### config.mk
export PLATFORM = ihp-sg13g2
export DESIGN_NAME = instr_fetch_unit
export DESIGN_NICKNAME = d
export VERILOG_FILES = /design/src/rtl/instr_fetch_unit.sv
export SDC_FILE = /design/constraint.sdc
export NUM_CORES = 1
export LEC_CHECK = 0
export BUFFER_PORTS_ARGS = -buffer_cell sg13g2_buf_1
export CORE_MARGIN = 25
export CORE_UTILIZATION = 57
export CTS_CLUSTER_DIAMETER = 40
export DETAILED_ROUTE_END_ITERATION = 16
export PLACE_DENSITY = 0.83
export SLEW_MARGIN = 20
export SYNTH_ARGS = -nofsm -noshare
export SYNTH_HDL_FRONTEND = slang
export SYNTH_SLANG_ARGS = --single-unit
### constraint.sdc
create_clock -name clk -period 2.1 [get_ports clk]
set_input_delay 0 -clock clk [delete_from_list [all_inputs] [get_ports clk]]
set_output_delay 0 -clock clk [all_outputs]
set_load 0.02 [all_outputs]
### src/rtl/instr_fetch_unit.sv
// Multi-cycle instruction fetch stage: owns the PC, fetches over a req/valid handshake and holds
// the IR until acknowledged. Define FETCH_ILLEGAL_TRAP_EN to halt on unsupported opcodes.
module instr_fetch_unit #(
    parameter int unsigned       ADDR_W   = 32,
    parameter logic [ADDR_W-1:0] RESET_PC = '0
) (
    input  logic              clk,
    input  logic              rst,
    output logic              imem_req,
    output logic [ADDR_W-1:0] imem_addr,
    input  logic [31:0]       imem_rdata,
    input  logic              imem_valid,
    output logic              ir_valid,
    input  logic              ir_ack,
    input  logic              branch_taken,
    output logic [5:0]        op,
    output logic [4:0]        rs,
    output logic [4:0]        rt,
    output logic [4:0]        rd,
    output logic [5:0]        funct,
    output logic [15:0]       imm16,
    output logic [ADDR_W-1:0] pc_plus4,
    output logic              illegal_op
);

    typedef enum logic [1:0] {StIdle, StFetch, StHold, StHalt} state_e;

    state_e            state_q, state_d;
    logic [ADDR_W-1:0] pc_q, pc_d, pc_plus4_q, pc_inc, branch_off;
    logic [31:0]       ir_q;
    logic              imem_req_q, ir_valid_q;
    logic              load_ir, redirect, bad_op;

`ifdef FETCH_ILLEGAL_TRAP_EN
    always_comb begin
        case (imem_rdata[31:26])
            6'b000000, 6'b100011, 6'b101011, 6'b000100, 6'b001111: bad_op = 1'b0;
            default:                                                bad_op = 1'b1;
        endcase
    end
`else
    assign bad_op = 1'b0;
`endif

    // State register; handshake outputs are registered from the next state.
    always_ff @(posedge clk) begin
        if (rst) begin
            state_q    <= StIdle;
            imem_req_q <= 1'b0;
            ir_valid_q <= 1'b0;
        end else begin
            state_q    <= state_d;
            imem_req_q <= (state_d == StFetch);
            ir_valid_q <= (state_d == StHold);
        end
    end

    always_comb begin
        state_d = state_q;
        case (state_q)
            StIdle:  state_d = StFetch;
            StFetch: if (imem_valid) state_d = bad_op ? StHalt : StHold;
            StHold:  if (ir_ack) state_d = StFetch;
            StHalt:  state_d = StHalt;
            default: state_d = StIdle;
        endcase
    end

    always_comb begin
        load_ir    = (state_q == StFetch) && imem_valid;
        redirect   = (state_q == StHold) && ir_ack && branch_taken;
        pc_inc     = pc_q + ADDR_W'(4);
        branch_off = ADDR_W'($signed({ir_q[15:0], 2'b00}));
        pc_d       = pc_q;
        if (load_ir) begin
            pc_d = pc_inc;
        end else if (redirect) begin
            pc_d = pc_plus4_q + branch_off;
        end
    end

    always_ff @(posedge clk) begin
        if (rst) begin
            pc_q       <= RESET_PC;
            pc_plus4_q <= RESET_PC + ADDR_W'(4);
            ir_q       <= '0;
        end else begin
            pc_q <= pc_d;
            if (load_ir) begin
                ir_q       <= imem_rdata;
                pc_plus4_q <= pc_inc;
            end
        end
    end

`ifdef FETCH_ILLEGAL_TRAP_EN
    logic illegal_q;

    always_ff @(posedge clk) begin
        if (rst) begin
            illegal_q <= 1'b0;
        end else begin
            illegal_q <= (state_d == StHalt);
        end
    end

    assign illegal_op = illegal_q;
`else
    assign illegal_op = 1'b0;
`endif

    assign imem_req  = imem_req_q;
    assign imem_addr = pc_q;
    assign ir_valid  = ir_valid_q;
    assign op        = ir_q[31:26];
    assign rs        = ir_q[25:21];
    assign rt        = ir_q[20:16];
    assign rd        = ir_q[15:11];
    assign funct     = ir_q[5:0];
    assign imm16     = ir_q[15:0];
    assign pc_plus4  = pc_plus4_q;

endmodule

==> qor.csv, run 1 <==
metric,value,unit
worstHoldEndpoint,imem_req,
outcome,"finished, violations left",
die_h,194.6,um
ys_seq_elements,100,
ys.flop_type,dfrbpq_1,
clock_skew,0.007994,ns
ff2ff_setup_slack,0.16,ns
wl_metal4,1513,um
synth.distinct_cells,32,
grt_pass1_vias,6702,
rsz0062_at_grt,no,
tritoncts.num_buffers,17,
cts_root_buf,buf_8,
insertion_delay,0.30,ns
setup_tns,0,ns
p_sw_share,19.54,%
rr_endpoint,imem_addr[24],
p_per_area,334.6,mW/mm^2
post-route-drc-count,0,
drive_gt1_share,1.726,%
place_area,0.01361,mm^2
slew_headroom,78.91,%
ys_seq_area_share,41.08,%
vias,6782,
routedWlPerCell,25.24,um
r2r_start,ir_q[8],
utilization,74.28,%
route.metal3.wl,12970,um
antenna_cells,0,
p_leak,408.1,nW
final_hold_viol_count,0,
start_kind,register,
grt_pass1_wl,45540,um
hold_path.startpoint,imem_valid,
worstPathMaxFanout,7,
worst_pin_slew,0.5288,ns
violations,fanout limit,
cts_buffer_depth,2,
syn_inst,858,
switchingPower,0.9782,mW
drt-total-wl,29260,um
syn_avg_cell_area,13.90,um^2
nNetsFinal,1186,
setup_violations,0,
drtAntennaViolNets,0,
grt.total_usage,10.18,%
overflow,0,
tapCellCount,0,
cts_tree,done,
hold_ws,0.02715,ns
cts.sinks,100,
wl_metal2,14720,um
drv_cap,0,
area_growth,25.44,%
setup.worst_path.end_class,register,
p_seq_share,54.8,%
cts-htree-levels,4,
min_path_cells,3,
drtIter0Drc,407,
crit_arrival,2.10,ns
rr_worst_depth,10,
clock_power_share,35.2,%
io_buffers,145,
start_util,59.22,%
peakVddDrop,7.515,mV
antenna_found_initial,0,
die_w,194.6,um
dp_hpwl,22160,um
fin_area,0.01496,mm^2
rows,37,
ios,147,
power_frac_comb,10.0,%
grt_max_degree,17,
cts-resized-gates,0,
die_area,0.03789,mm^2
globalplace.congestion,0.5485,
vias_per_cell,5.852,
fmax,514.6,MHz
yosysWarnings,1,
drtPass1Iterations,4,
critical_path_required,2.26,ns
critPathKind,reg -> reg,
period_share,92.53,%
finalMaxSlewViolations,0,
synth_area,0.01193,mm^2
cts_post_setup_buffers_inserted,0,
clk_pin_slew,0.03,ns
p_total,5.005,mW
post-route-min-period,1.943,ns
fanout_violations,1,
p_int,4.027,mW
core_area,0.02014,mm^2
hold_path.class,in -> reg,
-- state kept, by name, summed over array words and instances, names as in the netlist --
name / count
ir_q: 32
state_q: 2
imem_addr: 32
imem_req: 1
ir_valid: 1
pc_plus4: 32
-- power groups by stage --
stage	clock (mW)	sequential [mW]	combinational (mW)
floorplan	0	2.78	0.285
global placement	0	2.76	0.450
detailed placement	0	2.77	0.457
CTS	1.78	2.74	0.498
global route	1.85	2.75	0.560
finish	1.76	2.74	0.502
-- repair_timing --
| action | CTS | global route |
|---|---|---|
| hold endpoints to repair | 33 | 0 |
| setup endpoints to repair | 0 | 3 |
| hold buffers | 33 | 0 |
-- critical path, stage by stage, from the launching register on --
cell and delay [ns]:
dfrbpq_1 0.24, xnor2_1 0.14, nor3_1 0.08, and2_1 0.10, a221oi_1 0.27, a22oi_1 0.14
buf_1 0.16, o21ai_1 0.26, o21ai_1 0.14, xnor2_1 0.12, a221oi_1 0.15
-- cell usage in the layout (no fill, tap or decap), drive strengths merged, types with 10 or more instances in the layout --
master,Yosys,routed
nor2,109,109
nor4,17,17
a22oi,23,23
tiehi,1,100
nor3,44,44
a21oi,76,76
nand3,34,34
xnor2,41,41
dlygate4sd3,0,33
o21ai,55,55
and2,11,11
nand2,112,112
or2,13,13
dfrbpq,100,100
nand4,10,10
a221oi,14,14
inv,24,36
xor2,26,26
buf,92,249
a21o,13,13
-- synthesized netlist by cell type, types with 7 or more instances --
cell | instances | area [um^2]
xor2_1 | 26 | 377.4
nor4_1 | 14 | 152.4
a221oi_1 | 14 | 203.2
nand3_1 | 34 | 308.4
nand4_1 | 10 | 108.9
a21oi_1 | 76 | 689.5
nor2b_1 | 7 | 63.50
buf_2 | 13 | 117.9
nand2_1 | 112 | 812.9
a22oi_1 | 23 | 249.5
o21ai_1 | 55 | 499.0
inv_1 | 24 | 130.6
or2_1 | 13 | 117.9
dfrbpq_1 | 100 | 4899
a21o_1 | 13 | 165.1
nand2b_1 | 8 | 72.58
nor3_1 | 44 | 399.2
and2_1 | 11 | 99.79
xnor2_1 | 41 | 595.1
buf_1 | 76 | 551.6
nor2_1 | 109 | 791.1
-- worst max path at each step --
stage | from | to | slack, ns
finish | ir_q[8] | imem_addr[24] | 0.16
global route | ir_q[0] | imem_addr[30] | 0.005
CTS | ir_q[0] | imem_addr[30] | 0.14
detailed placement | ir_q[0] | imem_addr[30] | 0.15
global placement | ir_q[0] | imem_addr[30] | 0.19
floorplan | imem_addr[3] | imem_addr[31] | 0.26
-- kinds of logic (layout without fill, tap and decap cells) --
kind of cell	Yosys count	in the layout	share of synthesized area, %
other	2	101	0.1217
buffers and inverters	116	318	7.151
AND/OR/NAND/NOR	387	387	27.58
flip-flops	100	100	41.08
XOR/XNOR	67	67	8.155
multiplexers	5	5	0.7607
AO/OA/AOI/OAI	181	181	15.15
-- area by class of cell --
cell class              count  area (um^2)
clock buffers              17        749.3
clock inverters            12        65.32
flip-flops and latches    100         4899
inverters                  24        130.6
repair buffers            265         2223
multi-input cells         640         6160
fillers                   929         5180
tie cells                 101        733.0
-- metrics by stage --
| step | instances | setup WS, ns |
|---|---|---|
| 6_report | 1159 | 0.1568 |
| 5_1_grt | 1159 | 0.004866 |
| 4_1_cts | 1159 | 0.1372 |
| 3_5_place_dp | 1097 | 0.1460 |
| 3_3_place_gp | 1097 | 0.1927 |
| 2_1_floorplan | 957 | 0.2644 |
-- per-layer routing --
metal | vias up | part of all wire [%] | GRT usage (%)
Metal1 | 3477 | - | -
Metal2 | 3072 | 50 | 25.67
Metal3 | 226 | 44 | 15.90
Metal4 | 7 | 5.2 | 0.2173
Metal5 | - | 0.17 | 0
Power figures use the tool's default switching activity.
==> inputs of run 2 (changes only) <==
--- a/config.mk
+++ b/config.mk
@@ -5,9 +5,10 @@
 export SDC_FILE = /design/constraint.sdc
 export NUM_CORES = 1
 export LEC_CHECK = 0
+export ABC_AREA = 1
 export BUFFER_PORTS_ARGS = -buffer_cell sg13g2_buf_1
 export CORE_MARGIN = 25
-export CORE_UTILIZATION = 57
+export CORE_UTILIZATION = 56
 export CTS_CLUSTER_DIAMETER = 40
 export DETAILED_ROUTE_END_ITERATION = 16
 export PLACE_DENSITY = 0.83
==> run 2 against run 1 <==
The flow finishes with violations (fanout limit, setup timing). Clock skew hardly changed. Synthesized cell count decreased by 4.7%. Sequential power increased by 1%. Via count up 5.3%. Clock-buffer cell count did not move. Register-to-register slack lost 0.67 ns. Non-clock buffer count up 129. Cell count up 11%. Area after synthesis is 9.2% lower. Utilization up 6.2 points. Critical path type unchanged. Largest cell class unchanged. Highest routed layer unchanged.
==> qor.csv, run 2 <==
metric,value,unit,change
period_share,124.5,%,+32 points
core_area,0.01881,mm^2,-6.6%
tritoncts.num_buffers,17,,unchanged
rows,36,,-2.7%
clock_power_share,24.2,%,-11 points
ys_seq_area_share,45.26,%,+4.2 points
overflow,0,,unchanged
p_per_area,297.7,mW/mm^2,-11%
outcome,"finished, violations left",,
worst_pin_slew,0.2519,ns,-0.2770 ns
antenna_cells,0,,unchanged
drt-total-wl,29880,um,+2.1%
drive_gt1_share,10.96,%,+9.2 points
nNetsFinal,1314,,+11%
drtPass1Iterations,7,,+3
cts_buffer_depth,2,,unchanged
area_growth,39.89,%,
wl_metal4,2730,um,+80%
critical_path_required,2.31,ns,+0.05 ns
hold_path.class,in -> reg,,
ys.flop_type,dfrbpq_1,,
drtAntennaViolNets,0,,unchanged
place_area,0.01316,mm^2,-3.3%
grt.total_usage,11.31,%,+1.1 points
synth_top_area_cell,dfrbpq_1,,
fmax,382.6,MHz,-26%
synth_common_cells,"129 x inv_1, 113 x nand2_1, 101 x a21oi_1",,
setup_violations,25,,+25
final_common_cell,buf_1,,
p_int,3.535,mW,-12%
globalplace.congestion,0.5378,,-2.0%
grt_max_degree,17,,unchanged
routedWlPerCell,23.22,um,-8.0%
insertion_delay,0.34,ns,+0.04 ns
p_leak,329.9,nW,-19%
final_hold_viol_count,0,,unchanged
antenna_found_initial,0,,unchanged
post-route-drc-count,0,,unchanged
utilization,80.50,%,+6.2 points
cts-htree-levels,4,,unchanged
yosysWarnings,1,,unchanged
crit_arrival,2.83,ns,+0.73 ns
dp_hpwl,19440,um,-12%
cts.sinks,100,,unchanged
die_h,189.0,um,-2.9%
start_kind,register,,
setup.worst_path.end_class,register,,
grt_pass1_vias,7166,,+6.9%
ys_seq_elements,100,,unchanged
switchingPower,0.9731,mW,-0.52%
die_w,189.0,um,-2.9%
cts_root_buf,buf_4,,
post-route-min-period,2.614,ns,+0.6705 ns
fanout_violations,1,,unchanged
p_total,4.508,mW,-9.9%
vias_per_cell,5.550,,-5.2%
fin_area,0.01514,mm^2,+1.2%
syn_avg_cell_area,13.23,um^2,-4.8%
yosysTopAreaCellShare,45.26,%,+4.2 points
ios,147,,unchanged
vias,7143,,+5.3%
rsz0062_at_grt,yes,,
peakVddDrop,6.167,mV,-18%
final_cell_mix,"339 x buf_1, 133 x inv_1, 100 x tiehi",,
yosysMostFrequentCell,inv_1,,
drv_cap,0,,unchanged
clock_skew,0.007764,ns,-0.0002296 ns
synth_area,0.01082,mm^2,-9.2%
clk_pin_slew,0.04,ns,about the same
worstPathMaxFanout,3,,-4
violations,"fanout limit, setup timing",,
hold_ws,0.08354,ns,+0.05638 ns
route.metal3.wl,11860,um,-8.6%
power_frac_comb,14.1,%,+4.1 points
synth.distinct_cells,29,,-9.4%
grt_pass1_wl,47290,um,+3.8%
p_sw_share,21.59,%,+2.0 points
p_seq_share,61.7,%,+6.9 points
die_area,0.03573,mm^2,-5.7%
finalMaxSlewViolations,0,,unchanged
wl_metal2,15250,um,+3.6%
cts_tree,done,,
critPathKind,reg -> reg,,
start_util,57.54,%,-1.7 points
yosys-top-cells-area,"dfrbpq_1 45%, a21oi_1 8.5%, nand2_1 7.6%",,
drtIter0Drc,588,,+44%
setup_ws,-0.5137,ns,-0.6705 ns
io_buffers,145,,unchanged
slew_headroom,89.96,%,+11 points
syn_inst,818,,-4.7%
tapCellCount,0,,unchanged
run 2: metal layers:
metal,GRT usage [%],vias up,share of wire (%)
Metal1,-,3511,-
Metal2,29.85,3191,51
Metal3,15.74,436,40
Metal4,1.386,5,9.1
Metal5,0,-,0.15
run 2: worst paths after layout:
path	start	endpoint	slack, ns	cells past startpoint
worst max register to register	ir_q[1]	imem_addr[25]	-0.51	27
worst min-delay path	imem_valid	ir_q[1]	0.08	4
worst min register to register	ir_q[31]	ir_q[31]	0.29	2
worst max-delay path	ir_q[1]	imem_addr[25]	-0.51	27
run 2: logic make-up (layout without fill, tap and decap cells):
family | after synthesis | count (layout) | synth area share, %
other | 2 | 101 | 0.1341
and+or+nand+nor | 313 | 313 | 23.97
buffers and inverters | 184 | 554 | 10.34
DFF | 100 | 100 | 45.26
xor gates and xnor gates | 22 | 22 | 2.950
AOI/OAI and AO/OA | 197 | 197 | 17.35
run 2: final cells by class:
| class | count | area [um^2] |
|---|---|---|
| Inverter | 131 | 734.8 |
| Sequential cell | 100 | 4912 |
| Multi-Input combinational cell | 532 | 5044 |
| Clock inverter | 12 | 65.32 |
| Fill cell | 760 | 3669 |
| Tie cell | 101 | 733.0 |
| Timing Repair Buffer | 394 | 3262 |
| Clock buffer | 17 | 391.9 |
run 2: power by group through the flow:
stage	registers, mW	logic, mW	clock network [mW]
floorplan	2.86	0.297	0
global placement	2.80	0.539	0
detailed placement	2.81	0.548	0
CTS	2.78	0.600	1.12
global route	2.79	0.697	1.19
finish	2.78	0.634	1.09
run 2: what timing repair did:
item,in CTS,in global routing
gates cloned,0,0
endpoints found under the hold margin,39,0
setup buffers,145,20
hold buffers,35,0
resized for setup,31,51
pin swaps,25,43
endpoints found under the setup margin,19,36
run 2: stage by stage:
| stage | worst slack, ns | TNS, ns | instances |
|---|---|---|---|
| after floorplan | -0.3896 | -2.826 | 917 |
| after global placement | -0.2008 | -2.089 | 1139 |
| after detailed placement | -0.3328 | -3.654 | 1139 |
| after CTS | -0.3275 | -5.884 | 1343 |
| after global routing | -0.7266 | -14.55 | 1287 |
| final | -0.5137 | -8.825 | 1287 |
run 2: worst max-delay path, stage by stage (launching register included):
cell,delay (ns)
dfrbpq_2,0.21
nor2_2,0.05
o21ai_1,0.16
nand2_1,0.11
nand3_1,0.07
nand3_1,0.13
nand2_1,0.08
nand3_1,0.15
nand2_2,0.08
nand3_1,0.11
nand2_2,0.06
nand3_1,0.14
nand2_2,0.09
nand3_1,0.09
nand2_1,0.05
nand2b_1,0.08
nand3_1,0.06
nand3_1,0.11
nand2_2,0.06
nand2_2,0.06
nand2_2,0.05
buf_2,0.08
inv_2,0.03
o21ai_1,0.11
buf_1,0.09
nand2_1,0.05
nand3_1,0.05
a21oi_1,0.06
==> inputs of run 3 (changes only) <==
--- a/config.mk
+++ b/config.mk
@@ -9,6 +9,7 @@
 export BUFFER_PORTS_ARGS = -buffer_cell sg13g2_buf_1
 export CORE_MARGIN = 25
 export CORE_UTILIZATION = 56
+export CTS_BUF_LIST = sg13g2_buf_8 sg13g2_buf_16
 export CTS_CLUSTER_DIAMETER = 40
 export DETAILED_ROUTE_END_ITERATION = 16
 export PLACE_DENSITY = 0.83
==> run 3 against run 2 <==
The run still ends with fanout limit, setup timing unresolved. Non-clock buffer count is 61 higher. Critical path depth is 6 higher. Combinational power is 6.5% higher. Worst setup slack worse by 0.27 ns. Largest power group unchanged. Clock-buffer cell count stayed put. Maximum frequency is 9.3% lower. Register-to-register slack worse by 0.27 ns. Critical endpoint is now imem_addr[5]. Total power is 16% higher. Highest routed layer unchanged. Die area stayed put. Routed wire length is 22% higher.
==> qor.csv, run 3 (synthesized netlist as in run 2, its figures left out) <==
metric,value,unit,change
ios,147,,unchanged
grt_pass1_wl,51070,um,+8.0%
drtAntennaViolNets,0,,unchanged
clk_pin_slew,0.03,ns,about the same
cts_root_buf,buf_8,,
overflow,0,,unchanged
die_w,189.0,um,unchanged
cpMostUsedCell,buf_1,,
crit_arrival,3.06,ns,+0.23 ns
slowest_stage,dfrbpq_2,,
setup_tns,-13.04,ns,-4.215 ns
multi_input_area,0.005066,mm^2,+0.43%
period_share,137.2,%,+13 points
final_cell_mix,"385 x buf_1, 132 x inv_1, 100 x tiehi",,
cts_tree,done,,
die_area,0.03573,mm^2,unchanged
area_growth,47.97,%,
nFillCells,612,,-19%
post-route-drc-count,0,,unchanged
post-route-min-period,2.881,ns,+0.2671 ns
setup_ws,-0.7807,ns,-0.2671 ns
clock_skew,0.008712,ns,+0.0009472 ns
io_buffers,145,,unchanged
drtIter0Drc,1069,,+82%
start_util,57.54,%,unchanged
p_per_area,327.4,mW/mm^2,+10%
grt_pass1_vias,7436,,+3.8%
worstPathMaxFanout,4,,+1
dp_hpwl,19440,um,unchanged
fmax,347.1,MHz,-9.3%
nNetsFinal,1375,,+4.6%
seq_area,0.004913,mm^2,about the same
route.metal3.wl,13890,um,+17%
p_leak,310.7,nW,-5.8%
wl_metal4,5367,um,+97%
slew_headroom,89.01,%,-0.94 points
final_cells,1348,,+4.7%
insertion_delay,0.30,ns,-0.04 ns
min_path_cells,4,,unchanged
rows,36,,unchanged
rsz0062_at_grt,yes,,
wl_metal2,17130,um,+12%
vias,8077,,+13%
cts.sinks,100,,unchanged
violations,"fanout limit, setup timing",,
dp_cells,1139,,unchanged
globalplace.congestion,0.5378,,unchanged
core_area,0.01881,mm^2,unchanged
place_ws,-0.3328,ns,unchanged
antenna_found_initial,0,,unchanged
die_h,189.0,um,unchanged
finalMaxSlewViolations,0,,unchanged
grt_max_degree,17,,unchanged
drt-total-wl,36450,um,+22%
final_common_cell,buf_1,,
peakVddDrop,10.32,mV,+67%
setup_violations,28,,+12%
outcome,"finished, violations left",,
tritoncts.num_buffers,17,,unchanged
critical_path_required,2.28,ns,-0.03 ns
antenna_cells,0,,unchanged
hold_path.class,in -> reg,,
drive_gt1_share,12.17,%,+1.2 points
vias_per_cell,5.992,,+8.0%
tapCellCount,0,,unchanged
worst_pin_slew,0.2755,ns,+0.02362 ns
grt.total_usage,12.39,%,+1.1 points
slowest_delay,0.20,ns,about the same
setup.worst_path.end_class,register,,
cts-htree-levels,4,,unchanged
p_total,5.244,mW,+16%
drv_cap,0,,unchanged
start_kind,register,,
final_hold_viol_count,0,,unchanged
cts_buffer_depth,2,,unchanged
critPathKind,reg -> reg,,
routedWlPerCell,27.04,um,+16%
fanout_violations,1,,unchanged
drtPass1Iterations,5,,-2
rr_worst_depth,33,,+22%
run 3: cell count changes in the layout (fill, tap and decap cells not counted), moves of 5 or more:
cell    change
buf_16     +16
buf_2      +14
buf_8      -13
nor2_2      +5
nor2_1      -5
buf_1      +46
run 3: worst paths after layout:
check,slack (ns),from,endpoint
worst max-delay path,-0.78,ir_q[1],imem_addr[5]
worst min-delay path,0.03,branch_taken,imem_addr[0]
worst min register to register,0.29,ir_q[31],ir_q[31]
worst max register to register,-0.78,ir_q[1],imem_addr[5]
run 3: timing repair:
item | CTS | global route
gates resized for setup | 37 | 68
hold endpoints to repair | 35 | 0
setup endpoints to repair | 19 | 36
hold buffers | 34 | 0
pin swaps | 35 | 31
setup buffers | 157 | 51
run 3: area by class of cell:
cell class                      count  share of cell area, %
Inverter                          131                  4.599
Clock inverter                     12                 0.4078
Tie cell                          101                  4.576
Clock buffer                       17                  4.678
Multi-Input combinational cell    532                  31.63
Timing Repair Buffer              455                  23.44
Sequential cell                   100                  30.68
run 3: power breakdown:
group / total (mW) / switching, mW / internal (mW)
Combinational: 0.675 / 0.448 / 0.227
Sequential: 2.79 / 0.0685 / 2.72
Clock: 1.78 / 0.618 / 1.16
run 3: metrics by stage:
stage,hold slack (ns),util [%],instance area (um^2)
floorplan,0.1100,-,11560
global placement,0.1902,69.97,13160
detailed placement,0.1914,69.97,13160
CTS,0.01046,83.90,15780
global route,0.02493,85.15,16020
finish,0.03497,85.15,16020
run 3: critical path, delay by kind of cell (launching register included):
kind	cells	cell delay (ns)
and+or+nand+nor	3	0.29
AOI/OAI and AO/OA	3	0.28
buffers and inverters	27	1.98
DFF	1	0.20
run 3: layer usage:
metal   track usage [%]  part of all wire, %  up-vias
Metal5                0                 0.18        -
Metal4            2.771                   15       14
Metal1                -                    -     3638
Metal2            32.40                   47     3659
Metal3            16.54                   38      766
